### src/rtl/alarm_clock_multi_pkg.sv
// Shared types, limits and BCD helpers for the multi-alarm real-time clock.
package alarm_clock_pkg;

    typedef struct packed {
        logic [4:0] hr;
        logic [5:0] min;
        logic [5:0] sec;
    } clk_time_t;

    typedef enum logic [1:0] {
        RS_IDLE     = 2'd0,
        RS_RINGING  = 2'd1,
        RS_SNOOZING = 2'd2
    } ring_state_t;

    localparam logic [4:0] HR_MAX  = 5'd23;
    localparam logic [5:0] MIN_MAX = 6'd59;
    localparam logic [5:0] SEC_MAX = 6'd59;

    function automatic logic [7:0] bin2bcd(input logic [5:0] v);
        return {4'(v / 6'd10), 4'(v % 6'd10)};
    endfunction

    function automatic logic [6:0] bcd2bin(input logic [7:0] b);
        return 7'(b[7:4]) * 7'd10 + 7'(b[3:0]);
    endfunction

    // Digit check guards the conversion, which may wrap for non-BCD input.
    function automatic logic bcd_valid(input logic [7:0] b, input logic [6:0] max);
        return (b[7:4] <= 4'd9) && (b[3:0] <= 4'd9) && (bcd2bin(b) <= max);
    endfunction

endpackage

### src/rtl/alarm_clock_multi_tick_gen.sv
// Prescaler dividing clk down to a one-second wrap strobe and registered tick pulse.
module tick_gen #(
    parameter int unsigned CLK_HZ = 10
) (
    input  logic clk,
    input  logic reset,
    input  logic clr,
    output logic wrap,
    output logic tick_1s
);

    localparam int unsigned CW = $clog2(CLK_HZ);

    logic [CW-1:0] cnt;

    // A clear beats a wrap landing on the same edge.
    assign wrap = (cnt == CW'(CLK_HZ - 1)) && !clr;

    always_ff @(posedge clk or posedge reset) begin
        if (reset) begin
            cnt     <= '0;
            tick_1s <= 1'b0;
        end else begin
            tick_1s <= wrap;
            if (clr || wrap)
                cnt <= '0;
            else
                cnt <= cnt + CW'(1);
        end
    end

endmodule

### src/rtl/alarm_clock_multi.sv
// Real-time clock with N programmable alarms, 12/24-h display and validated loads.
// Define ALARM_SNOOZE_EN to build the snooze counter and SNOOZING state.
module alarm_clock_multi
    import alarm_clock_pkg::*;
#(
    parameter  int unsigned CLK_HZ     = 10,
    parameter  int unsigned N_ALARMS   = 4,
    parameter  int unsigned SNOOZE_MIN = 5,
    localparam int unsigned AW         = (N_ALARMS > 1) ? $clog2(N_ALARMS) : 1
) (
    input  logic                clk,
    input  logic                reset,
    input  logic [7:0]          hr_in,
    input  logic [7:0]          min_in,
    input  logic                ld_time,
    input  logic                ld_alarm,
    input  logic [AW-1:0]       alarm_sel,
    input  logic [N_ALARMS-1:0] al_on,
    input  logic                mode_12h,
    input  logic                stop,
    input  logic                snooze,
    output logic [7:0]          hr_out,
    output logic [7:0]          min_out,
    output logic [7:0]          sec_out,
    output logic                pm,
    output logic                tick_1s,
    output logic                alarm,
    output logic [AW-1:0]       alarm_id,
    output logic                ld_err
);

    clk_time_t   cur, nxt;
    ring_state_t state;
    logic [4:0]  slot_hr  [N_ALARMS];
    logic [5:0]  slot_min [N_ALARMS];
    logic [N_ALARMS-1:0] armed;
    logic        ld_ok, time_ld, wrap, hit, match;
    logic [AW-1:0] hit_id;
    logic [4:0]  in_hr, disp_hr;
    logic [5:0]  in_min;

    assign ld_ok   = bcd_valid(hr_in, 7'(HR_MAX)) && bcd_valid(min_in, 7'(MIN_MAX));
    assign in_hr   = 5'(bcd2bin(hr_in));
    assign in_min  = 6'(bcd2bin(min_in));
    assign time_ld = ld_time && ld_ok;

    tick_gen #(.CLK_HZ(CLK_HZ)) u_tick (
        .clk     (clk),
        .reset   (reset),
        .clr     (time_ld),
        .wrap    (wrap),
        .tick_1s (tick_1s)
    );

    always_comb begin
        nxt = cur;
        if (time_ld) begin
            nxt.hr  = in_hr;
            nxt.min = in_min;
            nxt.sec = '0;
        end else if (wrap) begin
            if (cur.sec == SEC_MAX) begin
                nxt.sec = '0;
                if (cur.min == MIN_MAX) begin
                    nxt.min = '0;
                    nxt.hr  = (cur.hr == HR_MAX) ? '0 : cur.hr + 5'd1;
                end else begin
                    nxt.min = cur.min + 6'd1;
                end
            end else begin
                nxt.sec = cur.sec + 6'd1;
            end
        end
    end

    // Compare against the time about to be shown so alarm rises with it.
    always_comb begin
        hit    = 1'b0;
        hit_id = '0;
        for (int unsigned i = 0; i < N_ALARMS; i++) begin
            if (!hit && armed[i] && al_on[i] && slot_hr[i] == nxt.hr && slot_min[i] == nxt.min) begin
                hit    = 1'b1;
                hit_id = AW'(i);
            end
        end
    end
    assign match = hit && wrap && (nxt.sec == '0);

    always_ff @(posedge clk or posedge reset) begin
        if (reset) begin
            cur    <= '0;
            armed  <= '0;
            ld_err <= 1'b0;
            pm     <= 1'b0;
            for (int unsigned i = 0; i < N_ALARMS; i++) begin
                slot_hr[i]  <= '0;
                slot_min[i] <= '0;
            end
        end else begin
            cur    <= nxt;
            ld_err <= (ld_time || ld_alarm) && !ld_ok;
            pm     <= (nxt.hr >= 5'd12);
            if (ld_alarm && ld_ok && (32'(alarm_sel) < N_ALARMS)) begin
                slot_hr[alarm_sel]  <= in_hr;
                slot_min[alarm_sel] <= in_min;
                armed[alarm_sel]    <= 1'b1;
            end
        end
    end

`ifdef ALARM_SNOOZE_EN
    localparam logic [11:0] SNOOZE_SECS = 12'(SNOOZE_MIN * 60);
    logic [11:0] snz_cnt;
`else
    logic unused_snooze;
    assign unused_snooze = snooze | (SNOOZE_MIN == 0);
`endif

    always_ff @(posedge clk or posedge reset) begin
        if (reset) begin
            state    <= RS_IDLE;
            alarm    <= 1'b0;
            alarm_id <= '0;
`ifdef ALARM_SNOOZE_EN
            snz_cnt  <= '0;
`endif
        end else begin
            case (state)
                RS_IDLE: if (match) begin
                    state    <= RS_RINGING;
                    alarm    <= 1'b1;
                    alarm_id <= hit_id;
                end
                RS_RINGING: begin
                    if (stop) begin
                        state <= RS_IDLE;
                        alarm <= 1'b0;
                    end
`ifdef ALARM_SNOOZE_EN
                    else if (snooze) begin
                        state   <= RS_SNOOZING;
                        alarm   <= 1'b0;
                        snz_cnt <= SNOOZE_SECS;
                    end
`endif
                end
`ifdef ALARM_SNOOZE_EN
                RS_SNOOZING: begin
                    if (stop) begin
                        state <= RS_IDLE;
                    end else if (match) begin
                        state    <= RS_RINGING;
                        alarm    <= 1'b1;
                        alarm_id <= hit_id;
                    end else if (wrap) begin
                        if (snz_cnt <= 12'd1) begin
                            state <= RS_RINGING;
                            alarm <= 1'b1;
                        end else begin
                            snz_cnt <= snz_cnt - 12'd1;
                        end
                    end
                end
`endif
                default: begin
                    state <= RS_IDLE;
                    alarm <= 1'b0;
                end
            endcase
        end
    end

    always_comb begin
        disp_hr = cur.hr;
        if (mode_12h) begin
            if (cur.hr == 5'd0)
                disp_hr = 5'd12;
            else if (cur.hr > 5'd12)
                disp_hr = cur.hr - 5'd12;
        end
    end

    assign hr_out  = bin2bcd(6'(disp_hr));
    assign min_out = bin2bcd(cur.min);
    assign sec_out = bin2bcd(cur.sec);

endmodule

### config.mk
export PLATFORM = asap7
export DESIGN_NAME = alarm_clock_multi
export DESIGN_NICKNAME = d
export VERILOG_FILES = /design/src/rtl/alarm_clock_multi_pkg.sv /design/src/rtl/alarm_clock_multi_tick_gen.sv /design/src/rtl/alarm_clock_multi.sv
export SDC_FILE = /design/constraint.sdc
export NUM_CORES = 1
export LEC_CHECK = 0
export BUFFER_PORTS_ARGS = -buffer_cell BUFx2_ASAP7_75t_R
export CAP_MARGIN = 5
export CORE_AREA = 0.8 0.8 13.4 13.6
export CORNER = BC
export CTS_BUF_LIST = BUFx4_ASAP7_75t_R
export DETAILED_ROUTE_END_ITERATION = 6
export DIE_AREA = 0 0 14.2 14.4
export GPL_TIMING_DRIVEN = 0
export PLACE_DENSITY_LB_ADDON = 0.15
export SLEW_MARGIN = 0
export SYNTH_ARGS = -nofsm -noshare
export SYNTH_HDL_FRONTEND = slang
export SYNTH_SLANG_ARGS = --single-unit
### constraint.sdc
# times in ps, capacitances in fF
create_clock -name clk -period 608 [get_ports clk]
set_clock_uncertainty 15 [all_clocks]
set_input_delay 121.6 -clock clk [delete_from_list [all_inputs] [get_ports clk]]
set_output_delay 121.6 -clock clk [all_outputs]
set_load 3 [all_outputs]
### asap7_excerpts/config.mk
# Excerpt of asap7/config.mk
# The design's config.mk overrides what is set with ?=.
export DONT_USE_CELLS          = *x1p*_ASAP7* *xp*_ASAP7*
export DONT_USE_CELLS          += SDF* ICG*
export IO_PLACER_H             ?= M4
export IO_PLACER_V             ?= M5
export PLACE_DENSITY ?= 0.60
export MIN_ROUTING_LAYER       ?= M2
export MIN_CLK_ROUTING_LAYER   ?= M4
export MAX_ROUTING_LAYER       ?= M7
### asap7_excerpts/tech.lef
# Excerpt of asap7/lef/asap7_tech_1x_201209.lef
LAYER M1
  TYPE ROUTING ;
  DIRECTION VERTICAL ;
  PITCH 0.036 ;
  WIDTH 0.018 ;
END M1
LAYER M2
  TYPE ROUTING ;
  DIRECTION HORIZONTAL ;
  WIDTH 0.018 ;
  PITCH 0.045 0.036 ;
END M2
LAYER M3
  TYPE ROUTING ;
  DIRECTION VERTICAL ;
  PITCH 0.036 ;
  WIDTH 0.018 ;
END M3
LAYER M4
  TYPE ROUTING ;
  DIRECTION HORIZONTAL ;
  PITCH 0.048 ;
  WIDTH 0.024 ;
END M4
LAYER M5
  TYPE ROUTING ;
  DIRECTION VERTICAL ;
  PITCH 0.048 ;
  WIDTH 0.024 ;
END M5
LAYER M6
  TYPE ROUTING ;
  DIRECTION HORIZONTAL ;
  PITCH 0.064 ;
  WIDTH 0.032 ;
END M6
LAYER M7
  TYPE ROUTING ;
  DIRECTION VERTICAL ;
  PITCH 0.064 ;
  WIDTH 0.032 ;
  TYPE ROUTING ;
  DIRECTION VERTICAL ;
END M7
# Excerpt of asap7/lef/asap7sc7p5t_28_R_1x_220121a.lef
SITE asap7sc7p5t
  CLASS CORE ;
  SIZE 0.054 BY 0.270 ;
END asap7sc7p5t
### asap7_excerpts/setRC.tcl
# Excerpt of asap7/setRC.tcl
# Resistance in kohm and capacitance in fF, per um of wire. Final timing uses extracted values instead.
set_layer_rc -layer M2 -resistance 4.62311E-02 -capacitance 1.84542E-01
set_layer_rc -layer M3 -resistance 3.63251E-02 -capacitance 1.53955E-01
set_layer_rc -layer M4 -resistance 2.03083E-02 -capacitance 1.89434E-01
set_layer_rc -layer M5 -resistance 1.93005E-02 -capacitance 1.71593E-01
set_layer_rc -layer M6 -resistance 1.18619E-02 -capacitance 1.76146E-01
set_layer_rc -layer M7 -resistance 1.25311E-02 -capacitance 1.47030E-01
set_wire_rc -signal -resistance 3.23151E-02 -capacitance 1.73323E-01
set_wire_rc -clock -resistance 5.13971E-02 -capacitance 1.44549E-01
### asap7_excerpts/cells.lib
/* Parts of the Liberty data used for synthesis and timing (excerpt, values as in the source). It
   holds, for a selection of cell families, the type with the most total area after synthesis of the
   first run. Some cells of the worst setup path after synthesis of the first run are included.
   Delay tables are given for some arcs of that path, cut to the rows and columns near its slews and
   loads. Of an arc's conditions, only those that set its delay on the path are kept. The other
   tables are samples, cut to their first index points. Units and nominal conditions, the same in
   each file, are given once. Other cells, attributes and tables are omitted. */
/* asap7/lib/NLDM/asap7sc7p5t_AO_RVT_FF_nldm_211120.lib.gz */
library (asap7sc7p5t_AO_RVT_FF_nldm_211120) {
  delay_model : table_lookup;
  capacitive_load_unit (1,ff);
  leakage_power_unit : "1pW";
  time_unit : "1ps";
  voltage_unit : "1V";
  input_threshold_pct_fall : 50;
  input_threshold_pct_rise : 50;
  nom_temperature : 0;
  nom_voltage : 0.77;
  output_threshold_pct_fall : 50;
  output_threshold_pct_rise : 50;
  slew_lower_threshold_pct_fall : 10;
  slew_lower_threshold_pct_rise : 10;
  slew_upper_threshold_pct_fall : 90;
  slew_upper_threshold_pct_rise : 90;
  operating_conditions (PVT_0P77V_0C) {
    process : 1;
    temperature : 0;
    voltage : 0.77;
  }
  lu_table_template (delay_template_7x7_x1) {
    variable_1 : input_net_transition;
    variable_2 : total_output_net_capacitance;
  }
  cell (AO221x1_ASAP7_75t_R) {
    area : 0.1458;
    pin (Y) {
      direction : output;
      function : "(A1 * A2) + (B1 * B2) + (C)";
      max_capacitance : 46.08;
      timing () {
        related_pin : "A2";
        timing_sense : positive_unate;
        timing_type : combinational;
        when : "(A1 * B1 * !B2 * !C)";
        cell_fall (delay_template_7x7_x1) {
          index_1 ("5, 10, 20");
          index_2 ("0.72, 1.44");
          values ( \
            "21.0933, 23.6517", \
            "22.137, 24.7101", \
            "23.9489, 26.5192" \
          );
        }
      }
    }
    pin (A1) {
      direction : input;
      capacitance : 0.524398;
      rise_capacitance : 0.51688;
      fall_capacitance : 0.524398;
    }
    pin (A2) {
      direction : input;
      capacitance : 0.490212;
      rise_capacitance : 0.487368;
      fall_capacitance : 0.490212;
    }
    pin (B1) {
      direction : input;
      capacitance : 0.570435;
      rise_capacitance : 0.570421;
      fall_capacitance : 0.570435;
    }
    pin (B2) {
      direction : input;
      capacitance : 0.537586;
      rise_capacitance : 0.537586;
      fall_capacitance : 0.532511;
    }
    pin (C) {
      direction : input;
      capacitance : 0.534412;
      rise_capacitance : 0.526688;
      fall_capacitance : 0.534412;
    }
  }
}
/* asap7/lib/NLDM/asap7sc7p5t_OA_RVT_FF_nldm_211120.lib.gz */
library (asap7sc7p5t_OA_RVT_FF_nldm_211120) {
  cell (OA21x2_ASAP7_75t_R) {
    area : 0.10206;
    leakage_power () {
      value : 118.393;
    }
    pin (Y) {
      direction : output;
      function : "(A1 * B) + (A2 * B)";
      max_capacitance : 92.16;
    }
    pin (A1) {
      direction : input;
      capacitance : 0.618357;
      rise_capacitance : 0.61012;
      fall_capacitance : 0.618357;
    }
    pin (A2) {
      direction : input;
      capacitance : 0.64849;
      rise_capacitance : 0.64849;
      fall_capacitance : 0.648421;
    }
    pin (B) {
      direction : input;
      capacitance : 0.636321;
      rise_capacitance : 0.636321;
      fall_capacitance : 0.629252;
    }
  }
}
/* asap7/lib/NLDM/asap7sc7p5t_SIMPLE_RVT_FF_nldm_211120.lib.gz */
library (asap7sc7p5t_SIMPLE_RVT_FF_nldm_250407) {
  lu_table_template (delay_template_7x7) {
    variable_1 : input_net_transition;
    variable_2 : total_output_net_capacitance;
  }
  cell (AND3x1_ASAP7_75t_R) {
    area : 0.08748;
    pin (Y) {
      direction : output;
      function : "(A * B * C)";
      max_capacitance : 46.08;
      timing () {
        related_pin : "C";
        timing_sense : positive_unate;
        timing_type : combinational;
        cell_fall (delay_template_7x7) {
          index_1 ("10, 20, 40");
          index_2 ("0.72, 1.44, 2.88");
          values ( \
            "13.1027, 15.0537, 18.5917", \
            "15.9746, 17.9579, 21.5274", \
            "20.0091, 22.0642, 25.6933" \
          );
        }
      }
    }
    pin (A) {
      direction : input;
      capacitance : 0.653322;
      rise_capacitance : 0.652422;
      fall_capacitance : 0.653322;
    }
    pin (B) {
      direction : input;
      capacitance : 0.612447;
      rise_capacitance : 0.612447;
      fall_capacitance : 0.601276;
    }
    pin (C) {
      direction : input;
      capacitance : 0.645417;
      rise_capacitance : 0.645417;
      fall_capacitance : 0.633478;
    }
  }
  cell (FAx1_ASAP7_75t_R) {
    area : 0.20412;
    pin (CON) {
      direction : output;
      function : "(!A * !B) + (!A * !CI) + (!B * !CI)";
      max_capacitance : 46.08;
      timing () {
        related_pin : "CI";
        timing_sense : negative_unate;
        timing_type : combinational;
        when : "(!A * B)";
        cell_rise (delay_template_7x7) {
          index_1 ("20, 40, 80");
          index_2 ("1.44, 2.88");
          values ( \
            "21.8717, 29.5052", \
            "27.7676, 35.8551", \
            "36.0523, 46.5197" \
          );
        }
      }
    }
    pin (SN) {
      direction : output;
      function : "(A * B * !CI) + (A * !B * CI) + (!A * B * CI) + (!A * !B * !CI)";
      max_capacitance : 46.08;
    }
    pin (A) {
      direction : input;
      capacitance : 2.04328;
      rise_capacitance : 2.04328;
      fall_capacitance : 2.0414;
    }
    pin (B) {
      direction : input;
      capacitance : 2.24198;
      rise_capacitance : 2.23871;
      fall_capacitance : 2.24198;
    }
    pin (CI) {
      direction : input;
      capacitance : 1.65129;
      rise_capacitance : 1.64904;
      fall_capacitance : 1.65129;
    }
  }
  cell (NAND2x1_ASAP7_75t_R) {
    area : 0.08748;
    cell_leakage_power : 73.0228;
    leakage_power () {
      value : 73.0228;
    }
    pin (Y) {
      direction : output;
      function : "(!A) + (!B)";
      max_capacitance : 46.08;
      timing () {
        related_pin : "A";
        timing_sense : negative_unate;
        timing_type : combinational;
        cell_rise (delay_template_7x7) {
          index_1 ("10, 20, 40");
          index_2 ("1.44, 2.88");
          values ( \
            "11.4082, 15.3268", \
            "14.6909, 18.764", \
            "19.5726, 24.8797" \
          );
        }
      }
    }
    pin (A) {
      direction : input;
      capacitance : 1.07898;
      rise_capacitance : 1.07898;
      fall_capacitance : 1.04531;
    }
    pin (B) {
      direction : input;
      capacitance : 1.08055;
      rise_capacitance : 1.07894;
      fall_capacitance : 1.08055;
    }
  }
  cell (NOR3x1_ASAP7_75t_R) {
    area : 0.16038;
    pin (Y) {
      direction : output;
      function : "(!A * !B * !C)";
      max_capacitance : 46.08;
      timing () {
        related_pin : "B";
        timing_sense : negative_unate;
        timing_type : combinational;
        cell_fall (delay_template_7x7) {
          index_1 ("5, 10, 20, 40");
          index_2 ("2.88, 5.76");
          values ( \
            "13.6794, 20.475", \
            "15.1826, 22.0241", \
            "18.2707, 25.1415", \
            "23.5015, 31.4062" \
          );
        }
      }
    }
    pin (A) {
      direction : input;
      capacitance : 1.43523;
      rise_capacitance : 1.43523;
      fall_capacitance : 1.43052;
    }
    pin (B) {
      direction : input;
      capacitance : 1.39649;
      rise_capacitance : 1.34722;
      fall_capacitance : 1.39649;
    }
    pin (C) {
      direction : input;
      capacitance : 1.3572;
      rise_capacitance : 1.30257;
      fall_capacitance : 1.3572;
    }
  }
  cell (XNOR2x2_ASAP7_75t_R) {
    area : 0.16038;
    pin (Y) {
      direction : output;
      function : "(A * B) + (!A * !B)";
      max_capacitance : 92.16;
      timing () {
        related_pin : "B";
        timing_sense : negative_unate;
        timing_type : combinational;
        when : "!A";
        cell_fall (delay_template_7x7) {
          index_1 ("10, 20, 40");
          index_2 ("1.44, 2.88");
          values ( \
            "25.7601, 28.3497", \
            "27.6704, 30.2613", \
            "30.3133, 32.8804" \
          );
        }
      }
    }
    pin (A) {
      direction : input;
      capacitance : 1.08224;
      rise_capacitance : 1.07583;
      fall_capacitance : 1.08224;
    }
    pin (B) {
      direction : input;
      capacitance : 1.01434;
      rise_capacitance : 1.01434;
      fall_capacitance : 0.918217;
    }
  }
}
/* asap7/lib/NLDM/asap7sc7p5t_SEQ_RVT_FF_nldm_220123.lib */
library (asap7sc7p5t_SEQ_RVT_FF_nldm_220123) {
  power_lut_template (passive_power_template_7x1) {
    variable_1 : input_transition_time;
  }
  cell (DFFASRHQNx1_ASAP7_75t_R) {
    area : 0.37908;
    leakage_power () {
      value : 190.671;
    }
    pin (QN) {
      direction : output;
      function : "IQN";
      max_capacitance : 46.08;
    }
    pin (CLK) {
      direction : input;
      capacitance : 0.503152;
      rise_capacitance : 0.503152;
      fall_capacitance : 0.502958;
      internal_power () {
        when : "(!D * !RESETN * !SETN * !QN)";
        rise_power (passive_power_template_7x1) {
          index_1 ("5, 10, 20");
          values ( \
            "0.3345, 0.32966, 0.324972" \
          );
        }
      }
    }
    pin (D) {
      direction : input;
      capacitance : 0.623429;
      rise_capacitance : 0.623429;
      fall_capacitance : 0.620511;
    }
    pin (RESETN) {
      direction : input;
      capacitance : 0.802909;
      rise_capacitance : 0.802909;
      fall_capacitance : 0.800303;
    }
    pin (SETN) {
      direction : input;
      capacitance : 1.16446;
      rise_capacitance : 1.16211;
      fall_capacitance : 1.16446;
    }
    ff (IQN,IQNN) {
      clear : "!SETN";
      clocked_on : "CLK";
      next_state : "!D";
      preset : "!RESETN";
    }
  }
}
* After elaboration in Yosys (flattened, before gate mapping)
Cells that the tools add are included.
Storage, ports and cells: register bits after elaboration 77, input port bits 29, word-level logic and storage cells 135, output and inout bits 30
Operators by class: $mul 2, order comparisons 12, equal/unequal tests 15, reductions and logical operators 40, div/mod/pow operators 6, bitwise logic cells 2, add/subtract/negate cells 7, mux-type cells 32
Operator list (number):
- $mux W17 | 2
- $mux W5 | 6
- $logic_and A1 B1 Y1 | 28
- $bwmux W24 | 1
- $eq A6 B6 Y1 | 4
- $bwmux W20 | 1
- $eq A5 B5 Y1 | 4
- $mux W6 | 3
- $le A4 B4 Y1 const B | 4
- $add A7 B4 Y7 | 2
- $add A6 B1 Y6 const B | 2
- $demux W6 S2 | 1
- $div A6 B4 Y6 const B | 2
- $eq A6 B6 Y1 const B | 2
- $mod A6 B4 Y6 const B | 2
- $mul A4 B3 Y6 const B | 2
- $mux W11 | 1
- $demux W5 S2 | 1
- $mux W1 | 8
- $mux W2 | 4
- $le A7 B5 Y1 const B | 1
- $le A7 B6 Y1 const B | 1
- $div A5 B4 Y6 const B | 1
- $logic_not A6 Y1 | 1
- other kinds (25) | 32

* Depth between registers and ports, before layout
Gate-level depths: netlist of the first run.
depth after elaboration 36, mapped depth 18, depth with buffers taken out 14

* Hierarchy
A second synthesis of the first run with hierarchy kept.
Unflattened totals: cells, all modules 802, area total of the unflattened synthesis 100.879 µm²
By module, submodules not included:
- alarm_clock_multi | instances 1, area an instance 97.263 µm², cells an instance 776
- tick_gen | instances 1, area an instance 3.616 µm², cells an instance 26

* Worst setup path before layout of the first run
OpenSTA, ideal clock, no wires.
path kind input to register, from input port min_in[4], to register alarm, library setup time 15.4 ps, setup slack 96.7 ps, stages 17, data arrival time 480.9 ps, path buffers 3, cell sequence BUFx4f > NAND2x1 > FAx1 > FAx1 > XNOR2x1 > XNOR2x2 > XNOR2x2 > NOR3x1 > OR4x1 > BUFx6f > AO21x1 > BUFx6f > AO221x1 > OR5x1 > OA33x2 > AND3x1 > OAI22x1
RTL lines:
- from (decl) | line alarm_clock_multi.sv:14 | input logic [7:0] min_in,
- to (signal assigned) | line alarm_clock_multi.sv:122 | alarm <= 1'b0;
- to (signal assigned) | line alarm_clock_multi.sv:131 | alarm <= 1'b1;
- to (signal assigned) | line alarm_clock_multi.sv:137 | alarm <= 1'b0;
- to (decl) | line alarm_clock_multi.sv:27 | output logic alarm,

* Worst setup path after layout of the first run
from input port min_in[4], to register alarm_id[0]
Between the ends: longest elaborated chain between the ends 35, elaborated cells between the ends (all ways) 48, those cells by class 1 x add/sub; 1 x mul; 2 x order compare; 8 x eq/ne; 9 x mux; 27 x reduce/logical
Ends and longest elaborated chain:
- $mul A4 B3 Y6 (*) | line alarm_clock_multi_pkg.sv:25 | return 7'(b[7:4]) * 7'd10 + 7'(b[3:0]);
- $add A7 B4 Y7 (*) | line alarm_clock_multi_pkg.sv:25
- via in_min[2] | line alarm_clock_multi.sv:40 | logic [5:0] in_min;
- $le A7 B6 Y1 | line alarm_clock_multi_pkg.sv:30 | return (b[7:4] <= 4'd9) && (b[3:0] <= 4'd9) && (bcd2bin(b) <= max);
- $logic_and A1 B1 Y1 | line alarm_clock_multi_pkg.sv:30
- $logic_and A1 B1 Y1 | line alarm_clock_multi.sv:42 | assign ld_ok = bcd_valid(hr_in, 7'(HR_MAX)) && bcd_valid(min_in, 7'(MIN_MAX));
- $logic_and A1 B1 Y1 | line alarm_clock_multi.sv:45 | assign time_ld = ld_time && ld_ok;
- $logic_not A1 Y1 | line alarm_clock_multi_tick_gen.sv:17 | assign wrap = (cnt == CW'(CLK_HZ - 1)) && !clr;
- (+13 left out)
- $logic_not A1 Y1 | line alarm_clock_multi.sv:81 | if (!hit && armed[i] && al_on[i] && slot_hr[i] == nxt.hr && slot_min[i] == nxt.min) begin
- $logic_and A1 B1 Y1 (4 in series) | line alarm_clock_multi.sv:81
- $mux W1 | line alarm_clock_multi.sv:81
- $logic_not A1 Y1 | line alarm_clock_multi.sv:81
- $logic_and A1 B1 Y1 (4 in series) | line alarm_clock_multi.sv:81
- $mux W1 | line alarm_clock_multi.sv:81
- $logic_and A1 B1 Y1 (2 in series) | line alarm_clock_multi.sv:87 | assign match = hit && wrap && (nxt.sec == '0);
- $reduce_and A2 Y1 (no line)
- to (signal assigned) | line alarm_clock_multi.sv:132 | alarm_id <= hit_id;
- to (decl) | line alarm_clock_multi.sv:28 | output logic [AW-1:0] alarm_id,
Mark *: on every way through the listed nets, which the timed path passes. The rest lies on a longest branch. A chain may end at the register's enable or synchronous reset.

* Cells and area after synthesis of the first run, for the excerpt's cell types
Instances and area:
- DFFASRHQNx1 | number 75, area of all instances 28.431 µm²
- NAND2x1 | number 76, area of all instances 6.648 µm²
- OA21x2 | number 63, area of all instances 6.430 µm²
- XNOR2x2 | number 38, area of all instances 6.094 µm²
- AND3x1 | number 24, area of all instances 2.100 µm²
- AO221x1 | number 7, area of all instances 1.021 µm²
- FAx1 | number 4, area of all instances 0.816 µm²
- NOR3x1 | number 4, area of all instances 0.642 µm²
- other types (40) | number 361, area of all instances 34.875 µm²
- all cells | number 652, area of all instances 87.057 µm²

* Slew, load and delay along the worst setup path after synthesis of the first run
OpenSTA, ideal clock, no wires.
Start of the path: path kind input to register, arrival at the input port 121.6 ps
Arc by arc:
- BUFx4f | arc A -> Y, transitions fall -> fall, input transition 0.0 ps, fanout 10, output load 9.06 fF, cell delay 15.5 ps
- NAND2x1 | arc A -> Y, transitions fall -> rise, input transition 14.5 ps, fanout 1, output load 1.65 fF, cell delay 13.5 ps
- FAx1 | arc CI -> CON, transitions rise -> fall, input transition 16.4 ps, fanout 2, output load 2.34 fF, cell delay 21.2 ps
- FAx1 | arc CI -> CON, transitions fall -> rise, input transition 32.2 ps, fanout 1, output load 1.68 fF, cell delay 26.8 ps
- XNOR2x1 | arc B -> Y, transitions rise -> rise, input transition 38.9 ps, fanout 1, output load 1.01 fF, cell delay 20.0 ps
- XNOR2x2 | arc B -> Y, transitions rise -> fall, input transition 17.1 ps, fanout 1, output load 0.92 fF, cell delay 26.2 ps
- XNOR2x2 | arc B -> Y, transitions fall -> rise, input transition 7.3 ps, fanout 5, output load 5.10 fF, cell delay 26.4 ps
- NOR3x1 | arc B -> Y, transitions rise -> fall, input transition 19.4 ps, fanout 6, output load 3.49 fF, cell delay 19.6 ps
- OR4x1 | arc D -> Y, transitions fall -> fall, input transition 29.7 ps, fanout 1, output load 1.33 fF, cell delay 31.4 ps
- BUFx6f | arc A -> Y, transitions fall -> fall, input transition 13.3 ps, fanout 10, output load 6.85 fF, cell delay 16.5 ps
- AO21x1 | arc A1 -> Y, transitions fall -> fall, input transition 9.3 ps, fanout 1, output load 1.33 fF, cell delay 17.4 ps
- BUFx6f | arc A -> Y, transitions fall -> fall, input transition 10.0 ps, fanout 6, output load 4.49 fF, cell delay 14.3 ps
- AO221x1 | arc A2 -> Y, transitions fall -> fall, input transition 7.2 ps, fanout 1, output load 0.56 fF, cell delay 21.0 ps
- OR5x1 | arc E -> Y, transitions fall -> fall, input transition 8.1 ps, fanout 2, output load 1.23 fF, cell delay 34.3 ps
- OA33x2 | arc A1 -> Y, transitions fall -> fall, input transition 14.2 ps, fanout 2, output load 1.20 fF, cell delay 30.6 ps
- AND3x1 | arc C -> Y, transitions fall -> fall, input transition 11.4 ps, fanout 1, output load 1.23 fF, cell delay 14.9 ps
- OAI22x1 | arc B2 -> Y, transitions fall -> rise, input transition 8.6 ps, fanout 1, output load 0.62 fF, cell delay 9.9 ps
End of the path: data arrival time 480.9 ps, required time 577.6 ps, setup slack 96.7 ps

==> run_results.csv, run 1 <==
group,metric,value,unit
outcome,status,"complete, no violations",
synth,synth-seq-cells,75,
synth,async_flop_share,100,%
route,dr_wl_m3,949,um
setup_path,worstPathArrival,536,ps
min_path,hp-class,"reg -> reg",
route,post_drt_wl_per_cell,2.07,um
finish,layout.nets,824,
route,m2_length,660,um
die,die_w,14.2,um
clock_tree,ctsHoldBuffers,0,
die,die_h,14.4,um
finish,drive_gt1_share,37.0,%
sta,slew_headroom,62.2,%
pwr,sequentialPowerShare,26.7,%
die,die_area,204,um^2
clock_tree,cts_buffers,9,
placement,portBuffers,49,
synth,ys.flop_type,"DFFASRHQNx1",
sta,worst_slew_pin_slew,121,ps
finish,area_growth,13.5,%
global_routing,grt_util_all_layers,11.2,%
sta,setup_viol,0,
pwr,p_int,0.622,mW
setup_path,r2r-start,"cur[1]$_DFF_PP0_",
sta,rsz0062_at_grt,"no",
synth,yosys_warnings,1,
global_routing,first_global_vias,5750,
min_path,min-delay-start,"armed[2]$_DFFE_PP0P_",
global_routing,grt_max_degree,37,
synth,syn_area,87.1,um^2
route,postRouteWirelength,1840,um
die,core.rowCount,47,
sta,period_needed,517,ps
pwr,pwr-share-comb,62.6,%
sta,worst_slack,91.2,ps
route,ant_nets,0,
setup_path,end_kind,"register",
synth,synth_area_per_cell,0.134,um^2
placement,dp.final_hpwl,1400,um
clock_tree,clockBufferDepth,2,
pwr,switchingPower,0.433,mW
clock_tree,h-tree-depth,3,
placement,dp_slack,48.1,ps
clock_tree,clkSinkCount,75,
finish,antenna_cells,0,
synth,synth_cell_types,48,
synth,ys_seq_area_share,32.7,%
clock_tree,cts_setup_buffers,0,
route,drt_iter0_drc,175,
run,maxCapViolCount,0,
sta,max_freq,1930,MHz
clock_tree,path_clk_slew,20,ps
route,drcViolationCount,0,
finish,mostFrequentLayoutCell,"BUFx2",
route,drt-pass1-iter-count,4,
pwr,peakVddDrop,2.29,mV
sta,min_period_over_period,85.0,%
route,viasPerCell,7.36,
route,wl_m4,183,um
setup_path,crit_type,"in -> reg",
setup_path,critPathRequiredTime,628,ps
pwr,p_clk_share,10.7,%
synth,synthCells,652,
pwr,p_per_area,10700,mW/mm^2
pwr,sw_frac_of_total,41.1,%
clock_tree,cts_resized,0,
die,core_area,160,um^2
sta,slew_viol_final,0,
global_routing,grt_pass1_wl,2880,um
sta,finalHoldViolations,0,
setup_path,critPathLaunchType,"input port",
setup_path,r2r_slack,217,ps
clock_tree,clock_latency,49,ps
global_routing,grt_overflow,0,
die,initial_utilization,54.5,%
sta,setup_tns,0,ps
route,vias,6546,
placement,gp_congestion,0.602,
clock_tree,root_buffer,"BUFx4",
die,ioPinCount,59,
setup_path,crit_path_start,"min_in[4]",
setup_path,critPathMaxFanout,10,
clock_tree,cts_tree,"done",
pwr,p_leak,59.3,nW
finish,layout_common_cells,"BUFx2 (83), NAND2x1 (76), DFFASRHQNx1 (75), TIEHIx1 (75)",
area by class of cell:
class	instances	area (um^2)
Multi-Input combinational cell	458	51.1
Tap cell	94	2.74
Buffer	52	4.55
Sequential cell	75	28.4
Timing Repair Buffer	51	4.21
Tie cell	79	3.46
Fill cell	896	60.8
Inverter	65	2.87
Clock buffer	9	0.919
Clock inverter	6	0.510
layer usage:
| layer | track usage, % | share of wire, % | vias up |
|---|---|---|---|
| M4 | 2.11 | 10 | 48 |
| M5 | 2.75 | 2.2 | 3 |
| M1 | - | - | 2427 |
| M7 | 0 | 0 | - |
| M3 | 23.6 | 52 | 465 |
| M6 | 0 | 0.16 | 0 |
| M2 | 25.9 | 36 | 3603 |
through the flow:
step / hold slack, ps / area (um^2) / util (%) / cells / total power [mW]
final: 23.0 / 98.8 / 61.9 / 889 / 1.05
after global placement: 22.1 / 96.7 / 60.6 / 872 / 0.937
after detailed placement: 22.5 / 97.4 / 61.0 / 874 / 0.944
after floorplan: 21.0 / 90.4 / - / 729 / 0.844
after global routing: 24.3 / 98.8 / 61.9 / 889 / 1.09
after CTS: 22.9 / 98.8 / 61.9 / 889 / 1.05
logic make-up after synthesis:
group                    Yosys count  synth area share, %
XOR/XNOR                          62                 11.6
flip-flops                        75                 32.7
other                              2                0.100
AND/OR/NAND/NOR                  222                 23.9
AO/OA/AOI/OAI                    169                 22.2
buffers and inverters            117                 8.51
adder cells (fa/ha/maj)            5                 1.09
state kept, by name (all words and copies together) (netlist names):
signal and cells:
slot_min 24, slot_hr 20, cur 17, armed 4, u_tick.cnt 4, alarm_id 2
alarm 1, ld_err 1, pm 1, u_tick.tick_1s 1
power by group through the flow:
| stage | sequential [mW] | combinational, mW | clock (mW) |
|---|---|---|---|
| 2_1_floorplan | 0.282 | 0.562 | 0 |
| 3_3_place_gp | 0.288 | 0.649 | 0 |
| 3_5_place_dp | 0.287 | 0.657 | 0 |
| 4_1_cts | 0.282 | 0.659 | 0.115 |
| 5_1_grt | 0.285 | 0.684 | 0.121 |
| 6_report | 0.281 | 0.660 | 0.113 |
cell usage after synthesis, types with 6 or more instances:
cell type     n  share of area, %
AND2x2       21               2.1
AND3x1       24               2.4
AND4x1       12               1.4
AO21x1       37               3.7
AO221x1       7               1.2
AO32x1        6              0.80
AOI21x1      14               1.9
BUFx2        34               2.8
BUFx3         8              0.80
BUFx6f        7               1.2
DFFASRHQNx1  75                33
INVx1        64               3.2
NAND2x1      76               7.6
NOR2x1       10               1.0
OA211x2      13               1.7
OA21x2       63               7.4
OAI21x1       6              0.80
OAI22x1       6               1.0
OR2x2         6              0.60
OR3x1        29               2.9
OR4x1        22               2.6
OR5x1         9               1.2
XNOR2x1       8               1.6
XNOR2x2      38               7.0
XOR2x2       16               2.9
worst paths after layout:
kind                       depth (start not counted)                  endpoint
max                                               15   alarm_id[0]$_DFFE_PP0P_
min                                                1      armed[2]$_DFFE_PP0P_
max reg2reg                                       13   alarm_id[0]$_DFFE_PP0P_
min reg2reg                                        1      armed[2]$_DFFE_PP0P_
max in group asynchronous                          4  slot_min[15]$_DFFE_PP0P_
min in group asynchronous                          2   alarm_id[0]$_DFFE_PP0P_
critical path: stages:
cell and delay [ps]:
BUFx2 13, BUFx4f 19, NAND2x1 15, FAx1 90, NAND2x1 39, NOR3x1 29, OR4x1 32, BUFx6f 17
BUFx3 21, AND3x1 15, OR4x1 29, OR4x1 28, OR3x1 29, AO21x1 22, AOI22x1 10
(Power assumes the default switching activity.)
==> run 2, diff against run 1 <==
- PLACE_DENSITY: default -> 0.82
- PLACE_DENSITY_LB_ADDON: 0.15 -> default
==> run_results.csv, run 2 (synthesis results as in run 1) <==
group,metric,value,unit
outcome,status,"complete, no violations",
route,m2_length,600,um
sta,finalHoldViolations,0,
clock_tree,root_buffer,"BUFx4",
global_routing,grt_max_degree,30,
global_routing,first_global_vias,5962,
setup_path,crit_path_start,"min_in[4]",
setup_path,cpLargestDelayFamily,"simple AND/OR/NAND/NOR gates",
die,ioPinCount,59,
placement,dp_slack,52.8,ps
sta,min_period_over_period,83.9,%
clock_tree,path_clk_slew,21,ps
clock_tree,cts_tree,"done",
sta,worst_slack,98.1,ps
clock_tree,ctsHoldBuffers,0,
clock_tree,cts_setup_buffers,0,
setup_path,r2r_end,"alarm_id[0]$_DFFE_PP0P_",
sta,rsz0062_at_grt,"no",
clock_tree,clockBufferDepth,2,
setup_path,path_cells,"BUFx2, BUFx4f, NAND2x1, FAx1, NAND2x1, NOR3x1, OR4x1, BUFx6f, AO21x1, BUFx6f, AO221x1, OR5x1, OR3x1, AO32x1, AOI22x1",
route,viasPerCell,7.44,
pwr,p_int,0.625,mW
pwr,sequentialPowerShare,26.4,%
pwr,p_clk_share,11.6,%
pwr,switchingPower,0.445,mW
die,die_area,204,um^2
setup_path,crit_type,"in -> reg",
finish,area_growth,14.5,%
setup_path,critPathLaunchType,"input port",
clock_tree,clock_latency,49,ps
die,die_w,14.2,um
pwr,sw_frac_of_total,41.6,%
pwr,peakVddDrop,2.50,mV
min_path,hp-class,"reg -> reg",
clock_tree,cts_buffers,9,
finish,mostFrequentLayoutCell,"BUFx2",
pwr,p_leak,59.5,nW
setup_path,critPathRequiredTime,628,ps
sta,period_needed,510,ps
finish,layout.nets,824,
route,drt-pass1-iter-count,4,
finish,top_register,"slot_min",
route,drt_iter0_drc,217,
die,core_area,160,um^2
placement,placed_cells_incl_taps,874,
route,drcViolationCount,0,
setup_path,end_kind,"register",
pwr,p_per_area,10700,mW/mm^2
route,wl_m4,217,um
die,die_h,14.4,um
sta,slew_headroom,65.3,%
route,vias,6620,
finish,fin_cells,890,
finish,largest_reg_flops,24,
die,initial_utilization,54.5,%
clock_tree,clkSinkCount,75,
clock_tree,cts_resized,0,
route,ant_nets,0,
route,routed.top_layer,"M7",
finish,antenna_cells,0,
sta,setup_viol,0,
setup_path,crit_path_top_delay_cell,"FAx1",
setup_path,cp_num_cells,15,
placement,portBuffers,49,
sta,max_freq,1960,MHz
finish,layout_common_cells,"BUFx2 (83), NAND2x1 (76), DFFASRHQNx1 (75), TIEHIx1 (75)",
setup_path,endpoint,"alarm_id[0]$_DFFE_PP0P_",
route,postRouteWirelength,1850,um
sta,setup_tns,0,ps
finish,top_regs,"slot_min (24), slot_hr (20), cur (17)",
die,core.rowCount,47,
route,post_drt_wl_per_cell,2.07,um
run,maxCapViolCount,0,
finish,drive_gt1_share,37.1,%
placement,gp_congestion,0.573,
min_path,min-delay-start,"armed[0]$_DFFE_PP0P_",
setup_path,worstPathArrival,530,ps
route,dr_wl_m3,982,um
placement,dp.final_hpwl,1420,um
setup_path,critical_path_buf_inv_count,4,
global_routing,grt_pass1_wl,2940,um
pwr,pwr-share-comb,62.1,%
sta,slew_viol_final,0,
global_routing,grt_overflow,0,
setup_path,rr_worst_depth,13,
sta,worst_slew_pin_slew,111,ps
clock_tree,h-tree-depth,3,
setup_path,critPathMaxFanout,10,
setup_path,r2r_slack,210,ps
finish,finish.utilization,62.4,%
global_routing,grt_util_all_layers,11.2,%
setup_path,r2r-start,"cur[1]$_DFF_PP0_",
setup_path,critPathMaxStageDelay,85,ps
-- run 2: changes by cell type in the layout (fill, tap and decap cells not counted), sizes merged --
cell	before	now
CKINVDC	0	3
INV	71	69
-- run 2: worst min path at each step --
stage                     slack [ps]                    to  cells past startpoint
after floorplan                   21  armed[0]$_DFFE_PP0P_                      1
after global placement            22  armed[0]$_DFFE_PP0P_                      1
after detailed placement          22  armed[0]$_DFFE_PP0P_                      1
after CTS                         23  armed[0]$_DFFE_PP0P_                      1
after global routing              24  armed[0]$_DFFE_PP0P_                      1
final                             23  armed[0]$_DFFE_PP0P_                      1
-- run 2: power groups by stage --
| stage | Combinational (mW) | Clock [mW] | Sequential (mW) |
|---|---|---|---|
| 4_1_cts | 0.661 | 0.125 | 0.282 |
| 3_3_place_gp | 0.645 | 0 | 0.288 |
| 5_1_grt | 0.686 | 0.130 | 0.285 |
| 3_5_place_dp | 0.659 | 0 | 0.287 |
| 6_report | 0.664 | 0.124 | 0.282 |
| 2_1_floorplan | 0.562 | 0 | 0.282 |
-- run 2: stage by stage --
step,power (mW),cell area (um^2),hold WS [ps]
2_1_floorplan,0.844,90.4,21.0
3_3_place_gp,0.933,96.7,22.2
3_5_place_dp,0.946,97.4,22.3
4_1_cts,1.07,99.7,22.7
5_1_grt,1.10,99.7,23.9
6_report,1.07,99.7,22.9
-- run 2: routing by layer --
| layer | vias to the layer above | track usage (%) |
|---|---|---|
| M1 | 2429 | - |
| M2 | 3618 | 25.2 |
| M3 | 523 | 24.4 |
| M4 | 46 | 2.07 |
| M5 | 2 | 2.25 |
| M6 | 2 | 0 |
| M7 | - | 0 |
-- run 2: layout make-up --
type	count	area [um^2]
fill	831	60.0
buffer	52	4.55
tap	94	2.74
inverter	65	2.87
tie	79	3.46
clock buffer	9	0.919
sequential	75	28.4
multi-input combinational	458	51.1
clock inverter	7	1.34
timing repair buffer	51	4.21
==> run 3, diff against run 2 <==
- PLACE_DENSITY: 0.82 -> 0.84
- clock period: 608 -> 450 ps (I/O delays scaled with it)
==> run_results.csv, run 3 (synthesis results as in run 1) <==
group,metric,value,unit
outcome,status,"complete, no violations",
placement,portBuffers,49,
die,ioPinCount,59,
finish,nFillCells,815,
setup_path,critPathLaunchType,"input port",
finish,drive_gt1_share,39.1,%
finish,antenna_cells,0,
die,core_area,160,um^2
die,initial_utilization,54.5,%
sta,setup_tns,0,ps
clock_tree,clockBufferDepth,2,
finish,layout_common_cells,"BUFx2 (81), DFFASRHQNx1 (75), TIEHIx1 (75)",
placement,gp_congestion,0.578,
clock_tree,root_buffer,"BUFx4",
route,ant_nets,0,
pwr,peakVddDrop,3.73,mV
sta,max_freq,2220,MHz
placement,dp_slack,-68.0,ps
placement,placed_cells_incl_taps,874,
global_routing,first_global_vias,6052,
global_routing,grt_util_all_layers,11.3,%
route,drcViolationCount,0,
sta,period_needed,450,ps
sta,worst_slack,0.0560,ps
setup_path,worstPathArrival,468,ps
die,die_h,14.4,um
finish,top_regs,"slot_min (24), slot_hr (20), cur (17)",
finish,layout.nets,842,
sta,slew_headroom,70.1,%
clock_tree,cts_buffers,9,
die,die_area,204,um^2
setup_path,r2r_slack,62,ps
die,die_w,14.2,um
clock_tree,h-tree-depth,3,
pwr,p_leak,62.0,nW
clock_tree,path_clk_slew,18,ps
sta,hold_ws,22.6,ps
route,postRouteWirelength,1880,um
finish,top_register,"slot_min",
route,drt_iter0_drc,237,
finish,fin_cells,908,
pwr,finalPower,1.46,mW
setup_path,critPathRequiredTime,468,ps
setup_path,critPathMaxFanout,9,
setup_path,crit_type,"in -> reg",
clock_tree,ctsHoldBuffers,0,
placement,place_area,97.7,um^2
global_routing,grt_pass1_wl,2970,um
finish,finish.utilization,63.5,%
setup_path,end_kind,"register",
global_routing,grt_overflow,0,
pwr,p_per_area,14400,mW/mm^2
route,post_drt_wl_per_cell,2.07,um
sta,finalHoldViolations,0,
clock_tree,clkSinkCount,75,
placement,dp.final_hpwl,1410,um
sta,min_period_over_period,100,%
finish,largest_reg_flops,24,
die,core.rowCount,47,
sta,rsz0062_at_grt,"yes",
finish,final_area,101,um^2
route,viasPerCell,7.44,
route,drt-pass1-iter-count,4,
sta,worst_slew_pin_slew,95.8,ps
finish,area_growth,16.5,%
global_routing,grt_max_degree,27,
finish,mostFrequentLayoutCell,"BUFx2",
route,vias,6751,
run,maxCapViolCount,0,
min_path,hp-class,"reg -> reg",
clock_tree,cts_tree,"done",
clock_tree,clock_latency,49,ps
sta,setup_viol,0,
sta,slew_viol_final,0,
run 3: cell types whose count changed in the layout (fill, tap and decap cells not counted), sizes merged:
| cell | previous run | this run |
|---|---|---|
| CKINVDC | 3 | 0 |
| INV | 69 | 70 |
| BUF | 112 | 132 |
run 3: what timing repair did:
action / CTS / global route
resized for setup: 3 / 10
endpoints found under the setup margin: 3 / 3
endpoints found under the hold margin: 0 / 0
gates cloned: 1 / 0
pin swaps: 14 / 20
setup buffers: 11 / 8
run 3: cell type report:
cell class | instances | area (um^2) | area share [%]
buffer | 50 | 4.77 | 4.70
tap | 94 | 2.74 | 2.70
clock buffer | 11 | 1.12 | 1.11
inverter | 65 | 2.90 | 2.86
tie | 79 | 3.46 | 3.41
multi-input combinational | 458 | 51.5 | 50.7
timing repair buffer | 71 | 6.15 | 6.07
sequential | 75 | 28.4 | 28.0
clock inverter | 5 | 0.379 | 0.374
run 3: per-layer routing:
layer	up-vias	track usage, %	routed length, um
M7	-	0	0
M6	0	0	0
M5	0	2.17	32
M4	45	2.17	231
M3	529	24.9	1010
M2	3716	25.5	608
M1	2461	-	-
run 3: where the power goes:
group	internal (mW)	switching (mW)	leakage [nW]	total (mW)
Combinational	0.491	0.435	51.7	0.926
Clock	0.0639	0.0935	1.10	0.157
Sequential	0.316	0.0652	9.23	0.381
run 3: critical path, stage by stage:
cell and delay [ps]:
BUFx3 13, BUFx12f 13, NAND2x2 7, FAx1 23
FAx1 28, XNOR2x1 23, XNOR2x2 28, XNOR2x2 27
OA31x2 25, BUFx6f 15, AND4x1 24, AO21x1 16
BUFx6f 15, XNOR2x2 25, OR4x1 30, OR3x1 25
AO32x1 23, AOI22x1 11
run 3: path summary, 6_finish.rpt:
path / startpoint / to / depth (start not counted)
min: armed[0]$_DFFE_PP0P_ / armed[0]$_DFFE_PP0P_ / 1
max in group asynchronous: reset / cur[14]$_DFF_PP0_ / 4
max: min_in[4] / alarm_id[0]$_DFFE_PP0P_ / 18
min reg2reg: armed[0]$_DFFE_PP0P_ / armed[0]$_DFFE_PP0P_ / 1
min in group asynchronous: reset / slot_min[23]$_DFFE_PP0P_ / 2
max reg2reg: cur[1]$_DFF_PP0_ / alarm_id[0]$_DFFE_PP0P_ / 13
